**config.mk**
```make
export PLATFORM = asap7
export DESIGN_NAME = cordic_lut_loader
export DESIGN_NICKNAME = d
export VERILOG_FILES = /design/src/rtl/cordic_lut_loader.sv
export SDC_FILE = /design/constraint.sdc
export NUM_CORES = 1
export LEC_CHECK = 0
export ABC_CLOCK_PERIOD_IN_PS = 665
export BUFFER_PORTS_ARGS = -buffer_cell BUFx2_ASAP7_75t_R
export CAP_MARGIN = 10
export CORE_ASPECT_RATIO = 0.8
export CORE_UTILIZATION = 40
export CORNER = WC
export CTS_CLUSTER_DIAMETER = 40
export DETAILED_ROUTE_END_ITERATION = 12
export GPL_TIMING_DRIVEN = 0
export PLACE_DENSITY = 0.65
export SETUP_SLACK_MARGIN = 15.0
export SLEW_MARGIN = 20
export SYNTH_ARGS = -nofsm -noshare
export SYNTH_HDL_FRONTEND = slang
export SYNTH_SLANG_ARGS = --single-unit
```
**constraint.sdc**
```tcl
# times in ps, capacitances in fF
create_clock -name clk -period 665 [get_ports clk]
set_input_delay 33.25 -clock clk [delete_from_list [all_inputs] [get_ports clk]]
set_output_delay 33.25 -clock clk [all_outputs]
set_load 2 [all_outputs]
```
**src/rtl/cordic_lut_loader.sv**
```systemverilog
// Loads the cordic_rom lookup table from a valid/ready word stream. Each group of
// WPE words becomes one entry; a trailing checksum word sets err once the table is full.
module cordic_lut_loader #(
  parameter int ADDR_W = 6,
  parameter int DATA_W = 48,
  parameter int BUS_W  = 16
) (
  input  logic              clk,
  input  logic              reset,
  input  logic              start,
  input  logic              s_valid,
  input  logic [BUS_W-1:0]  s_data,
  output logic              s_ready,
  output logic              cen,
  output logic              wen,
  output logic [ADDR_W-1:0] index_wri,
  output logic [DATA_W-1:0] D,
  output logic              busy,
  output logic              done,
  output logic              err
);

  localparam int WPE   = DATA_W / BUS_W;
  localparam int CNT_W = $clog2(WPE + 1);
  localparam logic [ADDR_W-1:0] LAST_IDX = '1;

  typedef enum logic [2:0] {IDLE, COLLECT, WRITE, CHECK, FIN} state_t;

  state_t             state, state_nxt;
  logic [CNT_W-1:0]   word_cnt;
  logic [BUS_W-1:0]   csum;
  logic               take;
  logic               last_word;
  logic               start_ok;

  // Running checksum wraps modulo 2**BUS_W.
  function automatic logic [BUS_W-1:0] wrap_add(input logic [BUS_W-1:0] a,
                                                 input logic [BUS_W-1:0] b);
    return a + b;
  endfunction

  assign s_ready   = (state == COLLECT) || (state == CHECK);
  assign take      = s_valid && s_ready;
  assign last_word = (word_cnt == CNT_W'(WPE - 1));
  assign start_ok  = start && ((state == IDLE) || (state == FIN));
  assign cen       = 1'b0;

  always_ff @(posedge clk or negedge reset) begin
    if (!reset) state <= IDLE;
    else        state <= state_nxt;
  end

  always_comb begin
    state_nxt = state;
    wen       = 1'b1;
    busy      = 1'b0;
    done      = 1'b0;
    case (state)
      IDLE: begin
        if (start_ok) state_nxt = COLLECT;
      end
      COLLECT: begin
        busy = 1'b1;
        if (take && last_word) state_nxt = WRITE;
      end
      WRITE: begin
        busy = 1'b1;
        wen  = 1'b0;
        state_nxt = (index_wri == LAST_IDX) ? CHECK : COLLECT;
      end
      CHECK: begin
        busy = 1'b1;
        if (take) state_nxt = FIN;
      end
      FIN: begin
        done = 1'b1;
        if (start_ok) state_nxt = COLLECT;
      end
      default: state_nxt = IDLE;
    endcase
  end

  // Entry assembly, write address and checksum; all cleared by an accepted start.
  always_ff @(posedge clk or negedge reset) begin
    if (!reset) begin
      index_wri <= '0;
      D         <= '0;
      word_cnt  <= '0;
      csum      <= '0;
      err       <= 1'b0;
    end else if (start_ok) begin
      index_wri <= '0;
      word_cnt  <= '0;
      csum      <= '0;
      err       <= 1'b0;
    end else begin
      if ((state == COLLECT) && take) begin
        D        <= (D << BUS_W) | DATA_W'(s_data);
        csum     <= wrap_add(csum, s_data);
        word_cnt <= last_word ? '0 : word_cnt + CNT_W'(1);
      end
      if ((state == WRITE) && (index_wri != LAST_IDX))
        index_wri <= index_wri + ADDR_W'(1);
      if ((state == CHECK) && take)
        err <= (s_data != csum);
    end
  end

endmodule

```
; Word level (Yosys, flattened, before mapping)
; Cells that the tools add are included.
; W data, S select, Z words.
[op_classes]
addsub = 3
n_eq_ne = 11
n_mux = 17
bitwise = 2
reduce_logical = 16
[ops]
columns = cell, n
row1 = $or A48 B16 Y48, 1
row2 = $mux W16, 2
row3 = $add A16 B16 Y16, 1
row4 = $ne A16 B16 Y1, 1
row5 = $mux W6, 2
row6 = $pmux W3 S4, 1
row7 = $mux W3, 3
row8 = $mux W2, 4
row9 = $add A6 B1 Y6 const B, 1
row10 = $eq A3 B2 Y1 const B, 2
row11 = $eq A6 B6 Y1 const B, 1
row12 = $logic_and A1 B1 Y1, 6
row13 = $ne A6 B6 Y1 const B, 1
row14 = $reduce_bool A2 Y1, 3
row15 = $mux W1, 5
row16 = $ne A2 B1 Y1 const B, 2
row17 = $eq A3 B1 Y1 const B, 1
row18 = $eq A3 B3 Y1 const B, 1
row19 = $logic_not A3 Y1, 1
row20 = $reduce_and A3 Y1, 1
row21 = $reduce_or A3 Y1, 1
row22 = $add A2 B1 Y2 const B, 1
row23 = $eq A2 B2 Y1 const B, 1
row24 = $logic_or A1 B1 Y1, 2
row25 = 4 further kinds, 4
[totals]
reg_bits = 76
inputBits = 20
out_inout_bits = 60
wordCells = 55

; Logic depth before layout (Yosys ltp)
; Gate-level depths: netlist of run 1.
[logic_depth]
word_depth = 6
depth_mapped = 11

; Least setup slack after synthesis of run 1
; Ideal clock, no wire load.
[synth_path]
path_type = register -> register
startpoint = reg csum[0]
endpoint = reg csum[12]
setup_time_ps = 34.7
arrival_time_ps = 511.3
path_slack_ps = 119.0
path_stages_with_launch = 12
period_less_slack_ps = 546.0
cell_sequence = DFFASRHQNx1 INVx1 AND2x2 FAx1 INVx1 MAJx2 MAJx2 AO21x1 AO221x1 XOR2x2 AND3x1 AO21x1
[synth_between]
elab_chain_cells = 3
[synth_rtl]
columns = element, line
row1 = from (decl), 31  ; logic [BUS_W-1:0] csum;
row2 = from (signal assigned), 99  ; csum <= wrap_add(csum, s_data);
row3 = $add A16 B16 Y16, 39  ; return a + b;
row4 = $mux W16, 97  ; if ((state == COLLECT) && take) begin
row5 = $mux W16, 91  ; end else if (start_ok) begin
; Every way passes these cells. The select of a mux whose other input is x is not followed.
; A chain may end at the register's enable or synchronous reset.

; Worst setup path in the final report of run 1
; Ends and elaborated chain as after synthesis.

==> results of run 1 <==
[worst paths after layout]
kind / cells past startpoint / end / startpoint
worst min register to register: 1 / csum[10] / csum[10]
min in group asynchronous: 4 / D[0] / reset
worst max register to register: 11 / csum[12] / csum[0]
worst min-delay path: 3 / D[0] / s_data[0]
worst max-delay path: 11 / csum[12] / csum[0]
max in group asynchronous: 4 / csum[4] / reset
[flip-flops by register name, summed over array words and instances, names as in the netlist]
register / flops
D: 48
csum: 16
state: 3
word_cnt: 2
index_wri: 6
err: 1
[cells in the mapped netlist (all sizes together) (2+ instances only)]
| master | number |
|---|---|
| INV | 87 |
| DFFASRHQN | 76 |
| AO21 | 42 |
| NAND2 | 39 |
| OA21 | 38 |
| AND2 | 36 |
| BUF | 24 |
| XNOR2 | 24 |
| AND3 | 16 |
| OAI21 | 13 |
| OA211 | 10 |
| OR3 | 10 |
| NOR2 | 8 |
| AO22 | 7 |
| OR4 | 7 |
| MAJ | 6 |
| OR2 | 6 |
| XOR2 | 6 |
| AO32 | 5 |
| AOI21 | 5 |
| AO221 | 3 |
| AOI211 | 3 |
| AO211 | 2 |
| AO31 | 2 |
[cell type report]
cell class | count | share of cell area [%]
buffer | 24 | 2.27
multi-input combinational | 294 | 38.3
sequential | 76 | 35.0
tie | 77 | 4.09
inverter | 87 | 4.68
clock buffer | 9 | 1.12
tap | 84 | 2.98
timing repair buffer | 108 | 10.2
clock inverter | 7 | 1.38
[routing by layer]
layer  GRT usage [%]  vias up  share of wire [%]
M6                 0        0                  0
M7                 0        -                  0
M1                 -     1874                  -
M2              18.5     2668                 40
M5              2.12        0                2.9
M3              14.7      262                 47
M4              2.38       46                9.4
[worst register-to-register path, stage by stage (launching register included)]
cell,delay [ps]
DFFASRHQNx1,105
INVx1,29
AND2x2,39
FAx1,43
INVx1,28
MAJx2,49
MAJx2,48
AO21x1,46
AO221x1,54
XOR2x2,57
AND3x1,37
AO21x1,25
[power groups by stage]
| stage | Clock [mW] | Sequential [mW] | Combinational [mW] |
|---|---|---|---|
| finish | 0.0677 | 0.210 | 0.376 |
| global route | 0.0723 | 0.214 | 0.397 |
| CTS | 0.0693 | 0.211 | 0.379 |
| detailed placement | 0 | 0.213 | 0.374 |
| global placement | 0 | 0.213 | 0.370 |
| floorplan | 0 | 0.210 | 0.296 |
[kinds of logic after synthesis]
| group | after synthesis |
|---|---|
| buffers and inverters | 111 |
| flip-flops | 76 |
| AO/OA/AOI/OAI | 133 |
| other | 2 |
| AND/OR/NAND/NOR | 124 |
| XOR/XNOR | 30 |
| adder cells (fa/ha/maj) | 7 |
[through the flow]
| step | hold WS (ps) | area (um^2) | setup slack (ps) | total power [mW] | cells |
|---|---|---|---|---|---|
| global route | 0.0308 | 82.3 | 60.9 | 0.684 | 766 |
| detailed placement | 61.6 | 78.2 | 84.0 | 0.588 | 721 |
| CTS | 0.697 | 82.2 | 81.6 | 0.659 | 764 |
| global placement | 79.8 | 77.5 | 87.6 | 0.583 | 719 |
| floorplan | 5.00 | 69.4 | 119 | 0.505 | 558 |
| finish | 2.52 | 82.3 | 83.5 | 0.654 | 766 |
==> metrics.md, run 1 <==
| Metric | Value |
|---|---|
| Run status | `complete, no violations` |
| IR drop worst, VDD | `~2700 uV` |
| Synth Instances | `a little under 500` |
| Slowest-stage cell, CP | `DFFASRHQNx1` |
| Main combinational cell family by area after synthesis | `compound AO/OA/AOI/OAI gates` |
| Worst hold-check path type | `input pin to flop` |
| Number of CTS-inserted buffers | `9` |
| Compound-gate portion of the synthesized area | `around 22%` |
| CTS clk-pin slew, worst paths | `41 ps` |
| Initial cell density of the core | `between 40 and 50%` |
| H-tree depth | `3` |
| Vias post-DR | `between 4k and 5k` |
| Min cycle time layout | `around 580 ps` |
| Net switching power | `260 uW` |
| Seq. cell area | `28.8 um^2` |
| Synth cell types | `38` |
| Pint | `just under 400 uW` |
| Multi-input logic area | `31.5 um^2` |
| First-pass GRT wire length | `approximately 2.2 mm` |
| Cells resized by post-CTS repair | `0` |
| Largest net degree at the start of global routing | `28` |
| DRT M2 WL | `541 um` |
| Avg Inst Size Synth | `0.137 um^2` |
| Seq/Total Area, Yosys | `43.6%` |
| Vias/cell | `6.33` |
| CP Capture Type | `flop` |
| Clock power frac | `10.3%` |
| Site Rows | `42` |
| Fillers | `906` |
| Commonest non-fill, non-tap cell in the layout | `BUFx2` |
| Critical path startpoint category | `flop` |
| Final Hold Fails | `0` |
| Worst-Margin Slew | `180 ps` |
| Core area | `162 um^2` |
| Combinational share of power | `57.5%` |
| Die width | `16.4 um` |
| Slew Limit Headroom | `43.7%` |
| Root Buffer | `BUFx4` |
| Delay-heaviest family, CP | `adder cells` |
| M3 wire len | `~630 um` |
| Crit path buffers/inverters | `2` |
| GRT Total Usage | `7.70%` |
| GP Congestion | `0.552` |
| Yosys Warn Count | `1` |
| CP cell instances | `INVx1 -> AND2x2 -> FAx1 -> INVx1 -> MAJx2 -> MAJx2 -> AO21x1 -> AO221x1 -> XOR2x2 -> AND3x1 -> AO21x1` |
| Ant. Diodes | `0` |
| Reg2reg setup slack | `83 ps` |
| Worst stage delay on the critical path | `105 ps` |
| Setup bufs post-CTS | `0` |
| Simple-gate portion of the synthesized area | `16.6%` |
| Share of layout cells above drive strength 1 | `41.2%` |
| Crit share post-route | `87.4%` |
| CP max FO | `3` |
| Vias in the first global route | `4558` |
| Adder-Cell Fraction of Synth Area | `roughly 1.5%` |
| # nets final | `698` |
| CTS tree | `built` |
| CTS max path bufs | `2` |
| Total iterations of the first detailed-routing run | `3` |
| Final Skew | `6.95 ps` |
| Detail Placement HPWL | `around 1.0 mm` |
| Number of synthesized register bits | `76` |
| Arr. time, crit path | `between 600 and 700 ps` |
| DRC errors left | `0` |
| M4 wire len | `roughly 130 um` |
| Worst skew pair latency | `around 96 ps` |
| Area grow syn2layout | `24.5%` |
| Synth Cell Area | `66.1 um^2` |
| Post-synth top area cell | `DFFASRHQNx1` |
| Max Fclk | `between 1500 and 2000 MHz` |
| Maxcap violations | `0` |
| Die footprint | `approximately 220 um^2` |
| DRT iter0 DRCs | `113` |
| TritonCTS Sinks | `76` |
| Drt wl/cell | `1.75 um` |
| Hold buffers post-CTS | `27` |
| Main synth FF type | `DFFASRHQNx1` |
| Routed Antenna Nets | `0` |
| Wirelength, routed | `1.34 mm` |
| Static Leak | `769 nW` |
| P per Cell Area | `around 7900 mW/mm^2` |
| Port Buf Inserts | `77` |
| Die Ht | `13.5 um` |
| RSZ-0062 raised after global routing | `false` |
| Most frequent cells in the layout | `BUFx2 (125), INVx1 (85), DFFASRHQNx1 (76), TIEHIx1 (76), AO21x1 (40)` |
| Synth area leaders | `DFFASRHQNx1 (44%), OA21x2 (5.9%), INVx1 (5.6%)` |
| Io pins | `80` |
| XOR/XNOR Fraction of Synth Area | `under 10%` |
| Final setup viols | `0` |
| Sequential share of power | `32.1%` |
| Final core utilization | `50.7%` |
| Global route overflow | `0` |
| Pins Over Slew Limit | `0` |
| Setup TNS | `0 ps` |
| Switching share of power | `39.7%` |
| Worst EP required | `740 ps` |
| Synth async-reset ratio | `100%` |
| Synth top area share | `43.6%` |
| Crit path kind | `flop to flop` |
No activity file was read; power rests on OpenSTA's default activity.
==> run 2, diff against run 1 <==
--- a/config.mk
+++ b/config.mk
@@ -14,9 +14,9 @@
 export CTS_CLUSTER_DIAMETER = 40
 export DETAILED_ROUTE_END_ITERATION = 12
 export GPL_TIMING_DRIVEN = 0
+export HOLD_SLACK_MARGIN = 15.0
 export PLACE_DENSITY = 0.65
 export SETUP_SLACK_MARGIN = 15.0
-export SLEW_MARGIN = 20
 export SYNTH_ARGS = -nofsm -noshare
 export SYNTH_HDL_FRONTEND = slang
 export SYNTH_SLANG_ARGS = --single-unit
==> run 2 against run 1 <==
Compared with the run above:
- register-to-register slack worse by 9 ps
- final area increased by 1.1%
- via count up 0.19%
- non-clock buffer count grew 12
- largest cell class unchanged
- critical endpoint unchanged
- critical path depth did not move
- largest power group unchanged
- worst setup slack got worse by 8.5 ps
- clock power up 0.9%
- sequential share of layout area down 0.37 points
- flip-flop and latch count is the same
==> metrics.md, run 2 (synthesized netlist as in run 1, its figures left out) <==
| Metric | Value |
|---|---|
| Initial cell density of the core | `40.8% (unchanged)` |
| Final Skew | `6.76 ps (-0.187 ps)` |
| Gr busiest metal | `M2` |
| CTS clk-pin slew, worst paths | `40 ps (-2 ps)` |
| Most frequent cells in the layout | `BUFx2 (137), INVx1 (85), DFFASRHQNx1 (76), TIEHIx1 (76), AO21x1 (40)` |
| GP Congestion | `0.552 (unchanged)` |
| Arr. time, crit path | `659 ps (+3 ps)` |
| First-pass GRT wire length | `2.24 mm (+2.3%)` |
| Die width | `16.4 um (unchanged)` |
| Fin worst setup slack | `75.0 ps (-8.53 ps)` |
| # nets final | `710 (+1.7%)` |
| Number of CTS-inserted buffers | `9 (unchanged)` |
| Core area | `162 um^2 (unchanged)` |
| Commonest non-fill, non-tap cell in the layout | `BUFx2` |
| Max reg flops | `48 (unchanged)` |
| Total iterations of the first detailed-routing run | `4 (+1)` |
| Non-Filler Instances | `778 (+1.6%)` |
| Pint | `395 uW (+0.21%)` |
| Crit path kind | `flop to flop` |
| Final Hold Fails | `0 (unchanged)` |
| Vias post-DR | `4859 (+0.19%)` |
| CTS tree | `built` |
| Setup TNS | `0 ps (unchanged)` |
| Port Buf Inserts | `77 (unchanged)` |
| Placed cell areas | `78.2 um^2 (unchanged)` |
| Final setup viols | `0 (unchanged)` |
| Worst hold slack | `21.2 ps (+18.6 ps)` |
| Drt wl/cell | `1.74 um (-0.74%)` |
| M2 GRT Util | `18.8% (+0.27 points)` |
| Worst skew pair latency | `96 ps (about the same)` |
| DRT iter0 DRCs | `97 (-14%)` |
| Area grow syn2layout | `25.8%` |
| Root Buffer | `BUFx4` |
| Max Fclk | `1690 MHz (-1.4%)` |
| Clock power frac | `10.4% (about the same)` |
| Maxcap violations | `0 (unchanged)` |
| Largest reg by FF count | `D` |
| Largest net degree at the start of global routing | `40 (+43%)` |
| IR drop worst, VDD | `2950 uV (+11%)` |
| Critical path startpoint category | `flop` |
| P per Cell Area | `7890 mW/mm^2 (-0.74%)` |
| Setup bufs post-CTS | `0 (unchanged)` |
| Share of layout cells above drive strength 1 | `42.2% (+1.0 points)` |
| H-tree depth | `3 (unchanged)` |
| Worst hold-check path type | `input pin to flop` |
| M3 Usage GRT | `15.0% (+0.22 points)` |
| Final core utilization | `51.3% (+0.55 points)` |
| Sequential share of power | `32.0% (about the same)` |
| TritonCTS Sinks | `76 (unchanged)` |
| Run status | `complete, no violations` |
| Net switching power | `261 uW (+0.51%)` |
| DRC errors left | `0 (unchanged)` |
| DP Cell Count | `721 (unchanged)` |
| Total power | `657 uW (+0.33%)` |
| Routed Antenna Nets | `0 (unchanged)` |
| RSZ-0062 raised after global routing | `false` |
| Site Rows | `42 (unchanged)` |
| Vias in the first global route | `4709 (+3.3%)` |
| Min cycle time layout | `590 ps (+8.53 ps)` |
| Die footprint | `221 um^2 (unchanged)` |
| Pins Over Slew Limit | `0 (unchanged)` |
| GRT M4 Usage | `2.44% (+0.054 points)` |
| CTS max path bufs | `2 (unchanged)` |
| Worst-Margin Slew | `124 ps (-55.9 ps)` |
| Crit share post-route | `88.7% (+1.3 points)` |
| Io pins | `80 (unchanged)` |
| Largest regs | `D (48), csum (16), index_wri (6)` |
| Wirelength, routed | `1.35 mm (+0.82%)` |
| Worst EP required | `734 ps (-6 ps)` |
| GRT Total Usage | `7.87% (+0.17 points)` |
| Ant. Diodes | `0 (unchanged)` |
| Detail Placement HPWL | `1.03 mm (about the same)` |
| CP Capture Type | `flop` |
| Switching share of power | `39.7% (+0.070 points)` |
| Design area | `83.2 um^2 (+1.1%)` |
| Die Ht | `13.5 um (unchanged)` |
| Dpl ws | `86.2 ps (+2.23 ps)` |
| Vias/cell | `6.25 (-1.4%)` |
| Static Leak | `780 nW (+1.5%)` |
| CP max FO | `3 (unchanged)` |
| Global route overflow | `0 (unchanged)` |
| Slew Limit Headroom | `61.1% (+17 points)` |
| Combinational share of power | `57.6% (about the same)` |
run 2: changes by cell type in the layout (fill, tap and decap cells not counted):
cell,delta
CKINVDCx6p67,+1
CKINVDCx5p33,-1
BUFx2,+12
INVx4,-1
INVx3,+1
run 2: metal layers:
layer	wire, um	vias to the layer above
M1	-	1897
M2	555	2683
M3	638	238
M4	119	41
M5	40	0
M6	0	0
M7	0	-
run 2: what timing repair did:
| action | 4_1_cts | 5_1_grt |
|---|---|---|
| hold endpoints to repair | 65 | 0 |
| resized for setup | 0 | 0 |
| hold buffers | 41 | 0 |
| endpoints found under the setup margin | 0 | 0 |
run 2: worst max-delay path, stage by stage (launching register included):
cell	delay (ps)
DFFASRHQNx1	106
INVx1	30
AND2x2	40
FAx1	44
INVx1	28
MAJx2	50
MAJx2	48
AO21x1	45
AO221x1	53
XOR2x2	57
AND3x1	37
AO21x1	25
run 2: cell type report:
| cell class | instances | area (um^2) |
|---|---|---|
| fillers | 890 | 79.1 |
| multi-input cells | 294 | 31.5 |
| flip-flops and latches | 76 | 28.8 |
| repair buffers | 120 | 9.27 |
| inverters | 87 | 3.85 |
| tie cells | 77 | 3.37 |
| well taps | 84 | 2.45 |
| plain buffers | 24 | 1.87 |
| clock inverters | 7 | 1.15 |
| clock buffers | 9 | 0.919 |
run 2: power groups by stage:
stage	clock (mW)	sequential, mW	combinational [mW]
6_report	0.0683	0.210	0.378
2_1_floorplan	0	0.210	0.296
5_1_grt	0.0729	0.214	0.399
3_5_place_dp	0	0.213	0.374
4_1_cts	0.0700	0.210	0.380
3_3_place_gp	0	0.213	0.370
run 2: final timing paths:
kind / start / end / slack (ps) / depth (start not counted)
max: csum[0] / csum[12] / 75 / 11
min: s_data[0] / csum[0] / 21 / 4
max reg2reg: csum[0] / csum[12] / 75 / 11
min reg2reg: csum[10] / csum[10] / 92 / 1
max in group asynchronous: reset / D[20] / 466 / 7
min in group asynchronous: reset / index_wri[2] / 37 / 5
==> run 3, diff against run 2 <==
--- a/config.mk
+++ b/config.mk
@@ -6,7 +6,7 @@
 export NUM_CORES = 1
 export LEC_CHECK = 0
 export ABC_CLOCK_PERIOD_IN_PS = 665
-export BUFFER_PORTS_ARGS = -buffer_cell BUFx2_ASAP7_75t_R
+export BUFFER_PORTS_ARGS = -buffer_cell BUFx4_ASAP7_75t_R
 export CAP_MARGIN = 10
 export CORE_ASPECT_RATIO = 0.8
 export CORE_UTILIZATION = 40
==> run 3 against run 2 <==
Compared with the run above:
- via count increased by 1.3%
- total power increased by 3.6%
- non-clock buffer count decreased by 3
- utilization increased by 0.80 points
- flip-flop and latch count unchanged
- sequential share of layout area decreased by 0.53 points
- critical path type unchanged
- critical endpoint unchanged
- largest power group unchanged
==> metrics.md, run 3 (synthesized netlist as in run 1, its figures left out) <==
| Metric | Value |
|---|---|
| # nets final | `707 (-0.42%)` |
| Switching share of power | `38.3% (-1.5 points)` |
| Most frequent cells in the layout | `BUFx4 (86), INVx1 (85), DFFASRHQNx1 (76), TIEHIx1 (76), BUFx2 (60)` |
| Final Hold Fails | `0 (unchanged)` |
| GP Congestion | `0.560 (+1.4%)` |
| M4 wire len | `114 um (-4.2%)` |
| Worst EP required | `733 ps (about the same)` |
| CTS tree | `built` |
| Largest net degree at the start of global routing | `65 (+63%)` |
| CP Capture Type | `flop` |
| Die width | `16.4 um (unchanged)` |
| Worst skew pair latency | `94 ps (-2 ps)` |
| Max Fclk | `1690 MHz (-0.18%)` |
| Crit path buffers/inverters | `2 (unchanged)` |
| Initial cell density of the core | `40.8% (unchanged)` |
| Number of CTS-inserted buffers | `9 (unchanged)` |
| Clock power frac | `10.0% (-0.4 points)` |
| Die Ht | `13.5 um (unchanged)` |
| TritonCTS Sinks | `76 (unchanged)` |
| Static Leak | `827 nW (+6.0%)` |
| Core area | `162 um^2 (unchanged)` |
| Total iterations of the first detailed-routing run | `4 (unchanged)` |
| Drt wl/cell | `1.75 um (+0.83%)` |
| Worst-Margin Slew | `256 ps (+132 ps)` |
| Sequential share of power | `30.9% (-1.1 points)` |
| Max reg flops | `48 (unchanged)` |
| Critical path startpoint category | `flop` |
| Crit path kind | `flop to flop` |
| Area grow syn2layout | `27.8%` |
| Vias post-DR | `4921 (+1.3%)` |
| DRC errors left | `0 (unchanged)` |
| CP cell instances | `INVx1 -> AND2x2 -> FAx1 -> INVx1 -> MAJx2 -> MAJx2 -> AO21x1 -> AO221x1 -> XOR2x2 -> AND3x1 -> AO21x1` |
| DRT iter0 DRCs | `69 (-29%)` |
| Slowest-stage cell, CP | `DFFASRHQNx1` |
| M3 wire len | `648 um (+1.6%)` |
| Worst hold-check path type | `input pin to asynchronous set/reset pin` |
| Run status | `complete, no violations` |
| Wirelength, routed | `1.36 mm (+0.44%)` |
| Worst stage delay on the critical path | `106 ps (about the same)` |
| Hold buffers post-CTS | `39 (-4.9%)` |
| Net switching power | `260 uW (-0.23%)` |
| Detail Placement HPWL | `1.01 mm (-1.7%)` |
| Vias/cell | `6.35 (+1.7%)` |
| Setup bufs post-CTS | `0 (unchanged)` |
| Commonest non-fill, non-tap cell in the layout | `BUFx4` |
| Share of layout cells above drive strength 1 | `42.0% (-0.25 points)` |
| DRT M2 WL | `563 um (+1.4%)` |
| Site Rows | `42 (unchanged)` |
| Maxcap violations | `0 (unchanged)` |
| Final Skew | `6.48 ps (-0.282 ps)` |
| Setup TNS | `0 ps (unchanged)` |
| Root Buffer | `BUFx4` |
| Min cycle time layout | `591 ps (+1.08 ps)` |
| Pint | `419 uW (+6.1%)` |
| IR drop worst, VDD | `2860 uV (-3.1%)` |
| GRT Total Usage | `7.76% (-0.11 points)` |
| Combinational share of power | `59.1% (+1.5 points)` |
| Crit share post-route | `88.9% (+0.16 points)` |
| First-pass GRT wire length | `2.22 mm (-1.0%)` |
| Largest regs | `D (48), csum (16), index_wri (6)` |
| RSZ-0062 raised after global routing | `false` |
| Routed Antenna Nets | `0 (unchanged)` |
| Pins Over Slew Limit | `0 (unchanged)` |
| Largest reg by FF count | `D` |
| Final setup viols | `0 (unchanged)` |
| CTS max path bufs | `2 (unchanged)` |
| Vias in the first global route | `4691 (-0.38%)` |
| P per Cell Area | `8050 mW/mm^2 (+2.0%)` |
| Worst hold slack | `17.5 ps (-3.69 ps)` |
| H-tree depth | `3 (unchanged)` |
| Slew Limit Headroom | `19.9% (-41 points)` |
| CTS clk-pin slew, worst paths | `41 ps (+2 ps)` |
| Global route overflow | `0 (unchanged)` |
| Cells resized by post-CTS repair | `0 (unchanged)` |
| Io pins | `80 (unchanged)` |
| Ant. Diodes | `0 (unchanged)` |
| Arr. time, crit path | `659 ps (about the same)` |
| Port Buf Inserts | `77 (unchanged)` |
| CP max FO | `3 (unchanged)` |
| Die footprint | `221 um^2 (unchanged)` |
| Delay-heaviest family, CP | `adder cells` |
## run 3: cell types whose count changed in the layout (fill, tap and decap cells not counted), sizes merged
cell / delta
BUF: -3
CKINVDC: -1
INV: +1
## run 3: worst paths after layout
kind / start / endpoint / slack (ps) / cells past startpoint
max: csum[0] / csum[12] / 74 / 11
min: reset / index_wri[1] / 17 / 3
max reg2reg: csum[0] / csum[12] / 74 / 11
min reg2reg: csum[10] / csum[10] / 94 / 1
max in group asynchronous: reset / csum[8] / 503 / 4
min in group clk: start / index_wri[5] / 24 / 4
## run 3: power by group through the flow
stage                     registers [mW]  logic, mW  clock network (mW)
after floorplan                    0.210      0.296                   0
after global placement             0.213      0.395                   0
after detailed placement           0.213      0.398                   0
after CTS                          0.211      0.404              0.0697
after global routing               0.214      0.423              0.0734
final                              0.210      0.402              0.0678
## run 3: cell type report
type / instances / area (um^2)
Fill cell: 890 / 77.8
Tap cell: 84 / 2.45
Inverter: 87 / 3.85
Timing Repair Buffer: 117 / 10.8
Sequential cell: 76 / 28.8
Multi-Input combinational cell: 294 / 31.5
Clock buffer: 9 / 0.919
Clock inverter: 7 / 0.948
Tie cell: 77 / 3.37
Buffer: 24 / 1.87
## run 3: metrics by stage
stage	total power [mW]	area, um^2	setup WS [ps]	util (%)	std cells
finish	0.680	84.5	73.9	52.1	775
floorplan	0.505	69.4	119	-	558
detailed placement	0.612	79.7	84.1	49.1	719
CTS	0.684	84.4	78.4	52.0	774
global route	0.710	84.5	58.5	52.1	775
global placement	0.608	79.7	88.5	49.1	719
## run 3: per-layer routing
metal | GRT usage, % | part of all wire (%) | vias to the layer above
M1 | - | - | 1891
M2 | 18.4 | 41 | 2760
M3 | 15.3 | 48 | 227
M4 | 2.29 | 8.4 | 43
M5 | 1.95 | 2.4 | 0
M6 | 0 | 0 | 0
M7 | 0 | 0 | -
## run 3: worst reg2reg max path, delay by kind of cell (launching register included)
family,cells,stage delay (ps)
compound gates,3,124
xor+xnor,1,56
fa+ha+maj,3,141
simple gates,2,79
buf+inv,2,59
flops,1,106
